File: src/rtl/seq_divider_pkg.sv
// seq_divider_pkg: shared state type and constants for the sequential divider.
// Build option SIGNED_DIV_EN adds the FIX state used for signed results.
package seq_divider_pkg;

    localparam int DIV_WIDTH = 32;

    localparam logic [DIV_WIDTH-1:0] DIV0_QUOTIENT = '1;

    typedef enum logic [1:0] {
        IDLE,
        RUN
`ifdef SIGNED_DIV_EN
        ,
        FIX
`endif
    } state_t;

endpackage

File: src/rtl/seq_divider_if.sv
// seq_divider_if: start/operand/result bundle of the sequential divider.
// Build option SIGNED_DIV_EN adds the signed_op request bit.
interface seq_divider_if
    import seq_divider_pkg::*;
#(
    parameter int WIDTH = DIV_WIDTH
) ();

    logic             start;
    logic [WIDTH-1:0] dividend;
    logic [WIDTH-1:0] divisor;
`ifdef SIGNED_DIV_EN
    logic             signed_op;
`endif
    logic             busy;
    logic             done;
    logic [WIDTH-1:0] quotient;
    logic [WIDTH-1:0] remainder;
    logic             div_by_zero;

`ifdef SIGNED_DIV_EN
    modport master (
        output start, dividend, divisor, signed_op,
        input  busy, done, quotient, remainder, div_by_zero
    );

    modport slave (
        input  start, dividend, divisor, signed_op,
        output busy, done, quotient, remainder, div_by_zero
    );
`else
    modport master (
        output start, dividend, divisor,
        input  busy, done, quotient, remainder, div_by_zero
    );

    modport slave (
        input  start, dividend, divisor,
        output busy, done, quotient, remainder, div_by_zero
    );
`endif

endinterface

File: src/rtl/seq_divider_step.sv
// seq_divider_step: one restoring-division iteration (shift, complement-add,
// select). Pure combinational; no build options.
module seq_divider_step #(
    parameter int WIDTH = 32
) (
    input  logic [WIDTH-1:0] r,
    input  logic [WIDTH-1:0] q,
    input  logic [WIDTH-1:0] d,
    output logic [WIDTH-1:0] r_next,
    output logic [WIDTH-1:0] q_next
);

    logic [WIDTH:0] shifted;
    logic [WIDTH:0] trial;
    logic           no_borrow;

    // Shifted remainder is below 2*D, so a negative trial shows up in bit WIDTH.
    always_comb begin
        shifted   = {r, q[WIDTH-1]};
        trial     = shifted + {1'b1, ~d} + (WIDTH+1)'(1);
        no_borrow = ~trial[WIDTH];
        r_next    = no_borrow ? trial[WIDTH-1:0] : shifted[WIDTH-1:0];
        q_next    = {q[WIDTH-2:0], no_borrow};
    end

endmodule

File: src/rtl/seq_divider.sv
// seq_divider: multi-cycle restoring divider, one quotient bit per clock.
// Build option SIGNED_DIV_EN adds signed operands and a sign-fix cycle.
module seq_divider
    import seq_divider_pkg::*;
#(
    parameter int WIDTH = DIV_WIDTH,
    parameter int CNT_W = 6
) (
    input logic          clk,
    input logic          rst_n,
    seq_divider_if.slave bus
);

    state_t           state;
    state_t           state_next;
    logic [CNT_W-1:0] cnt;
    logic [WIDTH-1:0] d_reg;
    logic [WIDTH-1:0] r_reg;
    logic [WIDTH-1:0] q_reg;
    logic [WIDTH-1:0] step_r;
    logic [WIDTH-1:0] step_q;
    logic [WIDTH-1:0] res_q;
    logic [WIDTH-1:0] res_r;
    logic             zero_flag;
    logic             done_pulse;
    logic [WIDTH-1:0] a_mag;
    logic [WIDTH-1:0] b_mag;
    logic             accept;
    logic             zero_div;
    logic             last;
`ifdef SIGNED_DIV_EN
    logic             a_neg;
    logic             b_neg;
    logic             neg_q;
    logic             neg_r;
`endif

    assign accept   = (state == IDLE) && bus.start;
    assign zero_div = (bus.divisor == '0);
    assign last     = (cnt == CNT_W'(WIDTH - 1));

    assign bus.busy        = (state != IDLE);
    assign bus.done        = done_pulse;
    assign bus.quotient    = res_q;
    assign bus.remainder   = res_r;
    assign bus.div_by_zero = zero_flag;

    // Operand magnitudes fed into the iteration registers on accept.
    always_comb begin
`ifdef SIGNED_DIV_EN
        a_neg = bus.signed_op && bus.dividend[WIDTH-1];
        b_neg = bus.signed_op && bus.divisor[WIDTH-1];
        a_mag = a_neg ? ~bus.dividend + WIDTH'(1) : bus.dividend;
        b_mag = b_neg ? ~bus.divisor + WIDTH'(1) : bus.divisor;
`else
        a_mag = bus.dividend;
        b_mag = bus.divisor;
`endif
    end

    seq_divider_step #(
        .WIDTH (WIDTH)
    ) u_step (
        .r      (r_reg),
        .q      (q_reg),
        .d      (d_reg),
        .r_next (step_r),
        .q_next (step_q)
    );

    // State register.
    always_ff @(posedge clk or negedge rst_n) begin
        if (!rst_n) begin
            state <= IDLE;
        end else begin
            state <= state_next;
        end
    end

    // Next state: a zero divisor is answered straight from IDLE.
    always_comb begin
        state_next = state;
        unique case (state)
            IDLE: begin
                if (bus.start && !zero_div) begin
                    state_next = RUN;
                end
            end
            RUN: begin
                if (last) begin
`ifdef SIGNED_DIV_EN
                    state_next = FIX;
`else
                    state_next = IDLE;
`endif
                end
            end
`ifdef SIGNED_DIV_EN
            FIX: begin
                state_next = IDLE;
            end
`endif
            default: begin
                state_next = IDLE;
            end
        endcase
    end

    // Operand capture, iteration, counter and held results.
    always_ff @(posedge clk or negedge rst_n) begin
        if (!rst_n) begin
            cnt        <= '0;
            d_reg      <= '0;
            r_reg      <= '0;
            q_reg      <= '0;
            res_q      <= '0;
            res_r      <= '0;
            zero_flag  <= 1'b0;
            done_pulse <= 1'b0;
`ifdef SIGNED_DIV_EN
            neg_q      <= 1'b0;
            neg_r      <= 1'b0;
`endif
        end else begin
            done_pulse <= 1'b0;
            if (accept) begin
                if (zero_div) begin
                    res_q      <= '1;
                    res_r      <= bus.dividend;
                    zero_flag  <= 1'b1;
                    done_pulse <= 1'b1;
                end else begin
                    zero_flag <= 1'b0;
                    d_reg     <= b_mag;
                    q_reg     <= a_mag;
                    r_reg     <= '0;
                    cnt       <= '0;
`ifdef SIGNED_DIV_EN
                    neg_q     <= a_neg ^ b_neg;
                    neg_r     <= a_neg;
`endif
                end
            end else if (state == RUN) begin
                r_reg <= step_r;
                q_reg <= step_q;
                cnt   <= cnt + CNT_W'(1);
`ifndef SIGNED_DIV_EN
                if (last) begin
                    res_q      <= step_q;
                    res_r      <= step_r;
                    done_pulse <= 1'b1;
                end
`endif
            end
`ifdef SIGNED_DIV_EN
            else if (state == FIX) begin
                res_q      <= neg_q ? ~q_reg + WIDTH'(1) : q_reg;
                res_r      <= neg_r ? ~r_reg + WIDTH'(1) : r_reg;
                done_pulse <= 1'b1;
            end
`endif
        end
    end

endmodule

File: src/flat_wrapper.sv
// flat-port wrapper written by rule: the top's interface ports become plain ports
module seq_divider_flat import seq_divider_pkg::*;
#(
    parameter int WIDTH = DIV_WIDTH,
    parameter int CNT_W = 6
)
  (clk, rst_n, bus_start, bus_dividend, bus_divisor, bus_busy, bus_done, bus_quotient, bus_remainder, bus_div_by_zero);
  seq_divider_if #(.WIDTH(WIDTH)) bus_i ();
  input logic clk;
  input logic rst_n;
  input wire logic [$bits(bus_i.start)-1:0] bus_start;
  input wire logic [$bits(bus_i.dividend)-1:0] bus_dividend;
  input wire logic [$bits(bus_i.divisor)-1:0] bus_divisor;
  output wire logic [$bits(bus_i.busy)-1:0] bus_busy;
  output wire logic [$bits(bus_i.done)-1:0] bus_done;
  output wire logic [$bits(bus_i.quotient)-1:0] bus_quotient;
  output wire logic [$bits(bus_i.remainder)-1:0] bus_remainder;
  output wire logic [$bits(bus_i.div_by_zero)-1:0] bus_div_by_zero;
  assign bus_i.start = bus_start;
  assign bus_i.dividend = bus_dividend;
  assign bus_i.divisor = bus_divisor;
  assign bus_busy = bus_i.busy;
  assign bus_done = bus_i.done;
  assign bus_quotient = bus_i.quotient;
  assign bus_remainder = bus_i.remainder;
  assign bus_div_by_zero = bus_i.div_by_zero;
  seq_divider #(.WIDTH(WIDTH), .CNT_W(CNT_W)) u_core (.clk(clk), .rst_n(rst_n), .bus(bus_i));
endmodule
File: config.mk
export PLATFORM = ihp-sg13g2
export DESIGN_NAME = seq_divider_flat
export DESIGN_NICKNAME = d
export VERILOG_FILES = /design/src/rtl/seq_divider_pkg.sv /design/src/rtl/seq_divider_if.sv /design/src/rtl/seq_divider_step.sv /design/src/rtl/seq_divider.sv /design/src/flat_wrapper.sv
export SDC_FILE = /design/constraint.sdc
export NUM_CORES = 1
export LEC_CHECK = 0
export BUFFER_PORTS_ARGS = -buffer_cell sg13g2_buf_2
export CAP_MARGIN = 20
export CORE_MARGIN = 20
export CORE_UTILIZATION = 59
export CTS_CLUSTER_DIAMETER = 60
export DETAILED_ROUTE_END_ITERATION = 7
export GPL_ROUTABILITY_DRIVEN = 0
export PLACE_DENSITY = 0.83
export SLEW_MARGIN = 20
export SYNTH_ARGS = -nofsm -noshare
export SYNTH_HDL_FRONTEND = slang
export SYNTH_SLANG_ARGS = --single-unit
export TNS_END_PERCENT = 5
File: constraint.sdc
create_clock -name clk -period 2.5 [get_ports clk]
set_clock_uncertainty 0.15 [all_clocks]
set_input_delay 0.25 -clock clk [delete_from_list [all_inputs] [get_ports clk]]
set_output_delay 0.25 -clock clk [all_outputs]
set_load 0.005 [all_outputs]
==> results.cfg, run 1 <==
[place]
dp.cells = 1255
place_area_um2 = 18500
dp_hpwl_um = 29500
portBuffers = 133

[clock_tree]
cts_max_path_buffers = 3
cts_sinks = 169
clock_latency_ns = 0.37
clk_pin_slew_ns = 0.03
cts_tree = built
cts_max_level = 5
root_buffer = buf_8
numCtsBuffers = 49

[worst_setup_path]
start_kind = flop
path_max_fanout = 8
critPathArrivalTime_ns = 2.51
required_ns = 2.59
critPathCaptureType = flop
ff2ff_path_depth = 13
critPathKind = reg -> reg

[yosys]
ys.flop_type = dfrbpq_1
avgSynthCellArea_um2 = 15.8
ys_seq_elements = 169
syn_inst = 1091
synth_cell_types = 36
yosysWarningCount = 1
synth-seq-area-share_pct = 48.0
syn_area_um2 = 17200
syn_nets = 1158

[drt]
drc = 0
drt_iter0_markers = 606
wl_per_cell_um = 28.8
vias = 9154
avgViaCountPerCell = 6.59
routed_wl_um = 40100
dr.pass1.iters = 6
ant_nets = 0

[sta]
period_needed_ns = 2.42
setup_tns_ns = 0
hold_viol_final = 0
worst_pin_slew_ns = 0.336
drv_fanout = 1
fmax_mhz = 414
relSlewSlack_pct = 86.6
setup_viol = 0
slew_violations = 0
rsz0062_at_grt = true
post-route-period-util_pct = 96.7
hold_slack_ns = 0.0434

[cells_and_area]
stdcell_area_um2 = 21200
antenna_cells = 0
final_cell_mix = dfrbpq_1, buf_2, o21ai_1
n_fill_cell = 1143
final_cells = 1389
finalNetCount = 1449
syn_to_final_growth_pct = 22.9
mostFrequentLayoutCell = dfrbpq_1
final_core_util_pct = 74.8
drive_above_1_share_pct = 15.4

[floorplan]
core_um2 = 28300
die_y_um = 211
row_count = 44
floorplan.initialDensity_pct = 60.9
die_area_um2 = 44500
tap_cells = 0
io_pins = 134
fp.dieW_um = 211

[flow_run]
cap_viol_max_count = 0

[run_status]
status = finished, violations left
violations = max-fanout violations

[grt]
grt_overflow = 0
grt_pass1_wl_um = 61400
top_usage_layer = Metal2
metal4_usage_pct = 0.922
use_metal3_pct = 16.2
antenna_found_initial = 0
use_metal2_pct = 32.0
grt_pass1_vias = 8797
grt_max_degree = 17
grt.total_usage_pct = 11.8

[min_path]
hold_class = in -> reg
hold_depth = 5

[power_and_ir_drop]
p_leak_uw = 0.630
power_density_nw_per_um2 = 517
p_int_uw = 7930
swShare_pct = 27.7
max-vdd-ir-drop_mv = 20.4
power_frac_comb_pct = 29.6
pwr-share-seq_pct = 44.6
pwr-share-clk_pct = 25.8
netSwitchingPower_uw = 3040
Yosys cell counts (all sizes together) (20+ instances only):
cell type,count,area share (%)
dfrbpq,169,48
o21ai,125,6.6
nand2,104,4.4
inv,101,3.2
buf,88,5.1
nor2,78,3.5
a21oi,75,4.0
xnor2,50,4.2
mux2,48,5.0
a22oi,42,2.6
nand2b,33,1.8
nand3,26,1.4
nor2b,24,1.3
a221oi,20,1.7
path summary, 6_finish.rpt:
path | start | to | slack [ns]
max reg2reg | u_core.d_reg[18]$_DFFE_PN0P_ | u_core.bus.remainder[1]$_DFFE_PN0P_ | 0.08
min | bus_dividend[0] | u_core.q_reg[0]$_DFFE_PN0P_ | 0.04
min reg2reg | u_core.bus.quotient[8]$_DFFE_PN0P_ | u_core.bus.quotient[8]$_DFFE_PN0P_ | 0.13
max in group asynchronous | rst_n | u_core.bus.remainder[10]$_DFFE_PN0P_ | 1.13
max | u_core.d_reg[18]$_DFFE_PN0P_ | u_core.bus.remainder[1]$_DFFE_PN0P_ | 0.08
min in group asynchronous | rst_n | u_core.bus.quotient[26]$_DFFE_PN0P_ | 0.33
critical path: stages (launching register included):
cell and delay (ns):
dfrbpq_1 0.27, xnor2_1 0.14, nand4_1 0.20, a21o_1 0.19, or3_1 0.17, o21ai_1 0.13, buf_1 0.14, nand2_1 0.08
and4_2 0.17, buf_1 0.13, or3_1 0.16, a21oi_1 0.18, a21oi_1 0.09, o21ai_1 0.08
per-layer routing:
metal	up-vias	routed length, um	share of wire (%)
Metal2	4261	21000	53
Metal4	10	3350	8.3
Metal3	464	15600	39
Metal1	4419	-	-
Metal5	-	81	0.20
cell families (layout without fill, tap and decap cells):
group	Yosys count	in the layout	share of synthesized area, %
AOI/OAI and AO/OA	275	275	15.9
muxes	48	48	5.05
xor gates and xnor gates	57	57	4.80
DFF	169	169	48.0
buffers and inverters	189	487	8.31
and+or+nand+nor	353	353	18.0
power by group through the flow:
stage               registers [uW]  logic (uW)  clock network [uW]
finish                        4900        3250                2830
global route                  4940        3580                2950
CTS                           4890        3140                2810
detailed placement            4910        3020                   0
global placement              4890        2920                   0
floorplan                     4710        2660                   0
final cells by class:
cell class	count	area, um^2	area share (%)
inverters	101	550	2.59
flip-flops and latches	169	8280	39.1
repair buffers	328	3270	15.4
clock inverters	9	49.0	0.231
clock buffers	49	1500	7.09
multi-input cells	733	7550	35.6
repair_timing:
action / in CTS / in global routing
hold buffers: 64 / 0
endpoints found under the setup margin: 0 / 48
resized for setup: 0 / 5
setup buffers: 0 / 12
hold endpoints to repair: 81 / 0
per-stage QoR:
step                      worst slack (ns)  power [uW]
after floorplan                      0.470        7370
after global placement               0.144        7810
after detailed placement            0.0644        7930
after CTS                          0.00962       10800
after global routing               -0.0951       11500
final                               0.0825       11000
Power figures use the tool's default switching activity.
==> run 2: changes to the inputs <==
- CORE_ASPECT_RATIO: default -> 1.4
==> run 2 against run 1 <==
Effect of this change: the run still ends with max-fanout violations unresolved; count of clock-buffer cells in the layout is the same; hold slack worse by 0.013 ns; maximum frequency grew 0.94%; highest routed layer unchanged.
==> results.cfg, run 2 (synthesis results as in run 1) <==
[run_status]
status = finished, violations left
violations = max-fanout violations

[worst_setup_path]
start_kind = flop
path_cells = nor2b_2, o21ai_1, nand2_2, o21ai_1, a21oi_2, buf_1, nand2_1, and4_2, buf_8, buf_1, nor4_1, o21ai_1, nand4_1
required_ns = 2.55
ff2ff_path_depth = 13
critPathArrivalTime_ns = 2.44
slowest_stage = and4_2
cp_num_buf_inv = 3
cp.depth = 13
path_max_fanout = 8
cpMostUsedCell = o21ai_1
cp_slowest_stage_delay_ns = 0.27
r2r_slack_ns = 0.11
critPathTopFamily = simple AND/OR/NAND/NOR gates
critPathCaptureType = flop
critPathKind = reg -> reg

[floorplan]
die_area_um2 = 44700
floorplan.initialDensity_pct = 60.9
row_count = 52
io_pins = 134
core_um2 = 28300
fp.dieW_um = 185
die_y_um = 242
tap_cells = 0

[sta]
setup_viol = 0
drv_fanout = 1
hold_slack_ns = 0.0307
hold_viol_final = 0
rsz0062_at_grt = true
fmax_mhz = 418
post-route-period-util_pct = 95.8
relSlewSlack_pct = 84.1
period_needed_ns = 2.39
slew_violations = 0
setup_ws_ns = 0.105
worst_pin_slew_ns = 0.399

[clock_tree]
cts_tree = built
cts_sinks = 169
numCtsBuffers = 49
clk_pin_slew_ns = 0.03
root_buffer = buf_8
cts_max_path_buffers = 3
clock_latency_ns = 0.38
cts_max_level = 5

[grt]
grt_overflow = 0
antenna_found_initial = 0
grt_max_degree = 17
grt_pass1_vias = 8798
grt_pass1_wl_um = 62200
grt.total_usage_pct = 12.2

[drt]
metal4WireLength_um = 2610
wl_per_cell_um = 29.6
route.metal3.wl_um = 16600
metal2_length_um = 21700
ant_nets = 0
drc = 0
vias = 9156
dr.pass1.iters = 5
avgViaCountPerCell = 6.62
routed_wl_um = 41000
drt_iter0_markers = 553

[cells_and_area]
mostFrequentLayoutCell = dfrbpq_1
antenna_cells = 0
finalNetCount = 1444
stdcell_area_um2 = 21200
n_fill_cell = 1164
drive_above_1_share_pct = 15.9
syn_to_final_growth_pct = 22.9
final_cell_mix = dfrbpq_1, buf_2, o21ai_1

[min_path]
hold_class = in -> reg
hold_depth = 4

[power_and_ir_drop]
power_density_nw_per_um2 = 520
max-vdd-ir-drop_mv = 12.5
p_leak_uw = 0.624

[place]
dp_hpwl_um = 30000
portBuffers = 133
place_area_um2 = 18600
place_ws_ns = 0.104

[flow_run]
cap_viol_max_count = 0
[run 2: metal layers]
metal   GRT usage, %  part of all wire, %
Metal4         0.513                  6.4
Metal3          17.1                   41
Metal5             0                0.073
Metal2          32.9                   53
[run 2: area by class of cell]
class / count / area [um^2] / share of cell area (%)
clock buffers: 49 / 1500 / 7.10
multi-input cells: 733 / 7540 / 35.6
inverters: 101 / 550 / 2.59
clock inverters: 9 / 49.0 / 0.231
repair buffers: 323 / 3270 / 15.4
flip-flops and latches: 169 / 8280 / 39.1
[run 2: worst paths after layout]
kind                                                    from                                    to
worst min register to register  u_core.q_reg[23]$_DFFE_PN0P_          u_core.q_reg[23]$_DFFE_PN0P_
worst max-delay path             u_core.r_reg[3]$_DFFE_PN0P_  u_core.bus.remainder[31]$_DFFE_PN0P_
max in group asynchronous                              rst_n   u_core.bus.quotient[14]$_DFFE_PN0P_
worst max register to register   u_core.r_reg[3]$_DFFE_PN0P_  u_core.bus.remainder[31]$_DFFE_PN0P_
worst min-delay path                        bus_dividend[26]          u_core.q_reg[26]$_DFFE_PN0P_
min in group asynchronous                              rst_n   u_core.bus.quotient[22]$_DFFE_PN0P_
[run 2: what timing repair did]
item,4_1_cts,5_1_grt
setup buffers,0,8
hold buffers,62,0
resized for setup,0,5
endpoints found under the hold margin,79,0
endpoints found under the setup margin,0,32
[run 2: through the flow]
stage / cells / TNS (ns) / util, % / total power [uW]
after floorplan: 1091 / 0 / - / 7370
after global placement: 1256 / 0 / 65.6 / 7830
after detailed placement: 1256 / 0 / 65.6 / 7980
after CTS: 1376 / 0 / 74.6 / 10900
after global routing: 1384 / -0.107 / 74.9 / 11500
final: 1384 / 0 / 74.9 / 11000
[run 2: worst register-to-register path, stage delays in order (launching register included)]
cell	delay, ns
dfrbpq_1	0.20
nor2b_2	0.11
o21ai_1	0.25
nand2_2	0.13
o21ai_1	0.24
a21oi_2	0.12
buf_1	0.12
nand2_1	0.06
and4_2	0.27
buf_8	0.12
buf_1	0.09
nor4_1	0.06
o21ai_1	0.11
nand4_1	0.19
[run 2: where the power goes]
group          internal (uW)  switching, uW
Combinational           1500           1770
Sequential              4530            381
Clock                   1910            930
==> run 3: changes to the inputs <==
- PLACE_DENSITY: 0.83 -> 0.93
- SLEW_MARGIN: 20 -> default
==> run 3 against run 2 <==
Effect of this change: the run ends with max-fanout violations, negative setup slack unresolved; global-route usage is 2.0 points higher; setup slack worse by 0.20 ns; combinational power is 9.8% higher; critical path type unchanged; highest routed layer unchanged.
==> results.cfg, run 3 (synthesis results as in run 1) <==
[run_status]
status = finished, violations left
violations = max-fanout violations, negative setup slack

[cells_and_area]
syn_to_final_growth_pct = 23.8
final_cell_mix = dfrbpq_1, buf_2, buf_1
antenna_cells = 0
n_fill_cell = 964
ff_latch_area_um2 = 8290
drive_above_1_share_pct = 16.8
finalNetCount = 1462
multi_input_area_um2 = 7580
mostFrequentLayoutCell = dfrbpq_1

[floorplan]
row_count = 52
floorplan.initialDensity_pct = 60.9
fp.dieW_um = 185
io_pins = 134
die_y_um = 242
core_um2 = 28300
tap_cells = 0
die_area_um2 = 44700

[worst_setup_path]
critPathTopFamily = compound AO/OA/AOI/OAI gates
path_cells = nand2b_1, o21ai_1, a221oi_1, o21ai_1, buf_2, buf_1, buf_1, nand4_1, a221oi_1, or3_1, nand3_1, xnor2_1, a21oi_1, mux2_1
start_kind = flop
critPathKind = reg -> reg
required_ns = 2.60
cp_num_buf_inv = 3
critPathCaptureType = flop
critPathArrivalTime_ns = 2.70
cp_slowest_stage_delay_ns = 0.28
slowest_stage = a221oi_1
path_max_fanout = 4

[sta]
period_needed_ns = 2.60
relSlewSlack_pct = 85.7
setup_viol = 4
hold_viol_final = 0
post-route-period-util_pct = 104
setup_tns_ns = -0.194
setup_ws_ns = -0.0973
drv_fanout = 1
fmax_mhz = 385
worst_pin_slew_ns = 0.358
slew_violations = 0

[grt]
use_metal3_pct = 18.0
grt_max_degree = 17
grt_pass1_wl_um = 71500
grt.total_usage_pct = 14.2
metal4_usage_pct = 3.50
use_metal2_pct = 38.0
grt_pass1_vias = 9633
antenna_found_initial = 0
top_usage_layer = Metal2
grt_overflow = 0

[drt]
drt_iter0_markers = 1339
avgViaCountPerCell = 7.54
ant_nets = 0
drc = 0
routed_wl_um = 50100
dr.pass1.iters = 5
vias = 10600
wl_per_cell_um = 35.7

[clock_tree]
cts_max_path_buffers = 3
clock_latency_ns = 0.38
cts_sinks = 169
root_buffer = buf_8
numCtsBuffers = 49
clk_pin_slew_ns = 0.03
cts_tree = built
cts_max_level = 5

[place]
portBuffers = 133
place_ws_ns = 0.145
dp_hpwl_um = 30000

[power_and_ir_drop]
power_density_nw_per_um2 = 535
p_leak_uw = 0.654
max-vdd-ir-drop_mv = 6.87

[flow_run]
cap_viol_max_count = 0

[min_path]
hold_class = in -> reg
==> run 3: worst paths after layout <==
check	start	endpoint	slack, ns	cells past startpoint
max in group asynchronous	rst_n	u_core.d_reg[14]$_DFFE_PN0P_	1.00	5
min	bus_dividend[26]	u_core.q_reg[26]$_DFFE_PN0P_	0.04	4
max reg2reg	u_core.r_reg[1]$_DFFE_PN0P_	u_core.bus.remainder[22]$_DFFE_PN0P_	-0.1	14
min in group asynchronous	rst_n	u_core.q_reg[23]$_DFFE_PN0P_	0.36	2
max	u_core.r_reg[1]$_DFFE_PN0P_	u_core.bus.remainder[22]$_DFFE_PN0P_	-0.1	14
min reg2reg	u_core.bus.quotient[25]$_DFFE_PN0P_	u_core.bus.quotient[25]$_DFFE_PN0P_	0.14	2
==> run 3: per-layer routing <==
layer | routed length (um) | up-vias
Metal5 | 194 | -
Metal2 | 22700 | 4945
Metal3 | 18900 | 1139
Metal1 | - | 4448
Metal4 | 8250 | 37
==> run 3: cell type report <==
type / count / share of cell area [%]
Sequential cell: 169 / 38.8
Inverter: 101 / 2.60
Clock buffer: 49 / 7.04
Timing Repair Buffer: 341 / 15.8
Multi-Input combinational cell: 733 / 35.5
Clock inverter: 9 / 0.229
==> run 3: worst min-delay path, cell delays in order <==
cell     delay (ns)
buf_2          0.06
and2_1         0.10
a21oi_1        0.06
o21ai_1        0.06
==> run 3: repair_timing <==
item / CTS / global route
hold endpoints to repair: 80 / 0
setup endpoints to repair: 0 / 55
setup buffers: 0 / 21
gates resized for setup: 0 / 23
hold buffers: 63 / 0
==> run 3: stage by stage <==
stage | power [uW] | std cells | instance area, um^2 | utilization (%) | hold slack, ns
floorplan | 7370 | 1091 | 17200 | - | 0.113
global placement | 7740 | 1260 | 18500 | 65.5 | 0.122
detailed placement | 7910 | 1260 | 18500 | 65.5 | 0.125
CTS | 10900 | 1381 | 21100 | 74.6 | 0.00573
global route | 11800 | 1402 | 21400 | 75.4 | 0.0194
finish | 11400 | 1402 | 21400 | 75.4 | 0.0369
==> run 3: where the power goes <==
part | switching, uW | internal [uW]
clock network | 953 | 1910
logic | 2060 | 1530
registers | 434 | 4540
total | 3450 | 7970
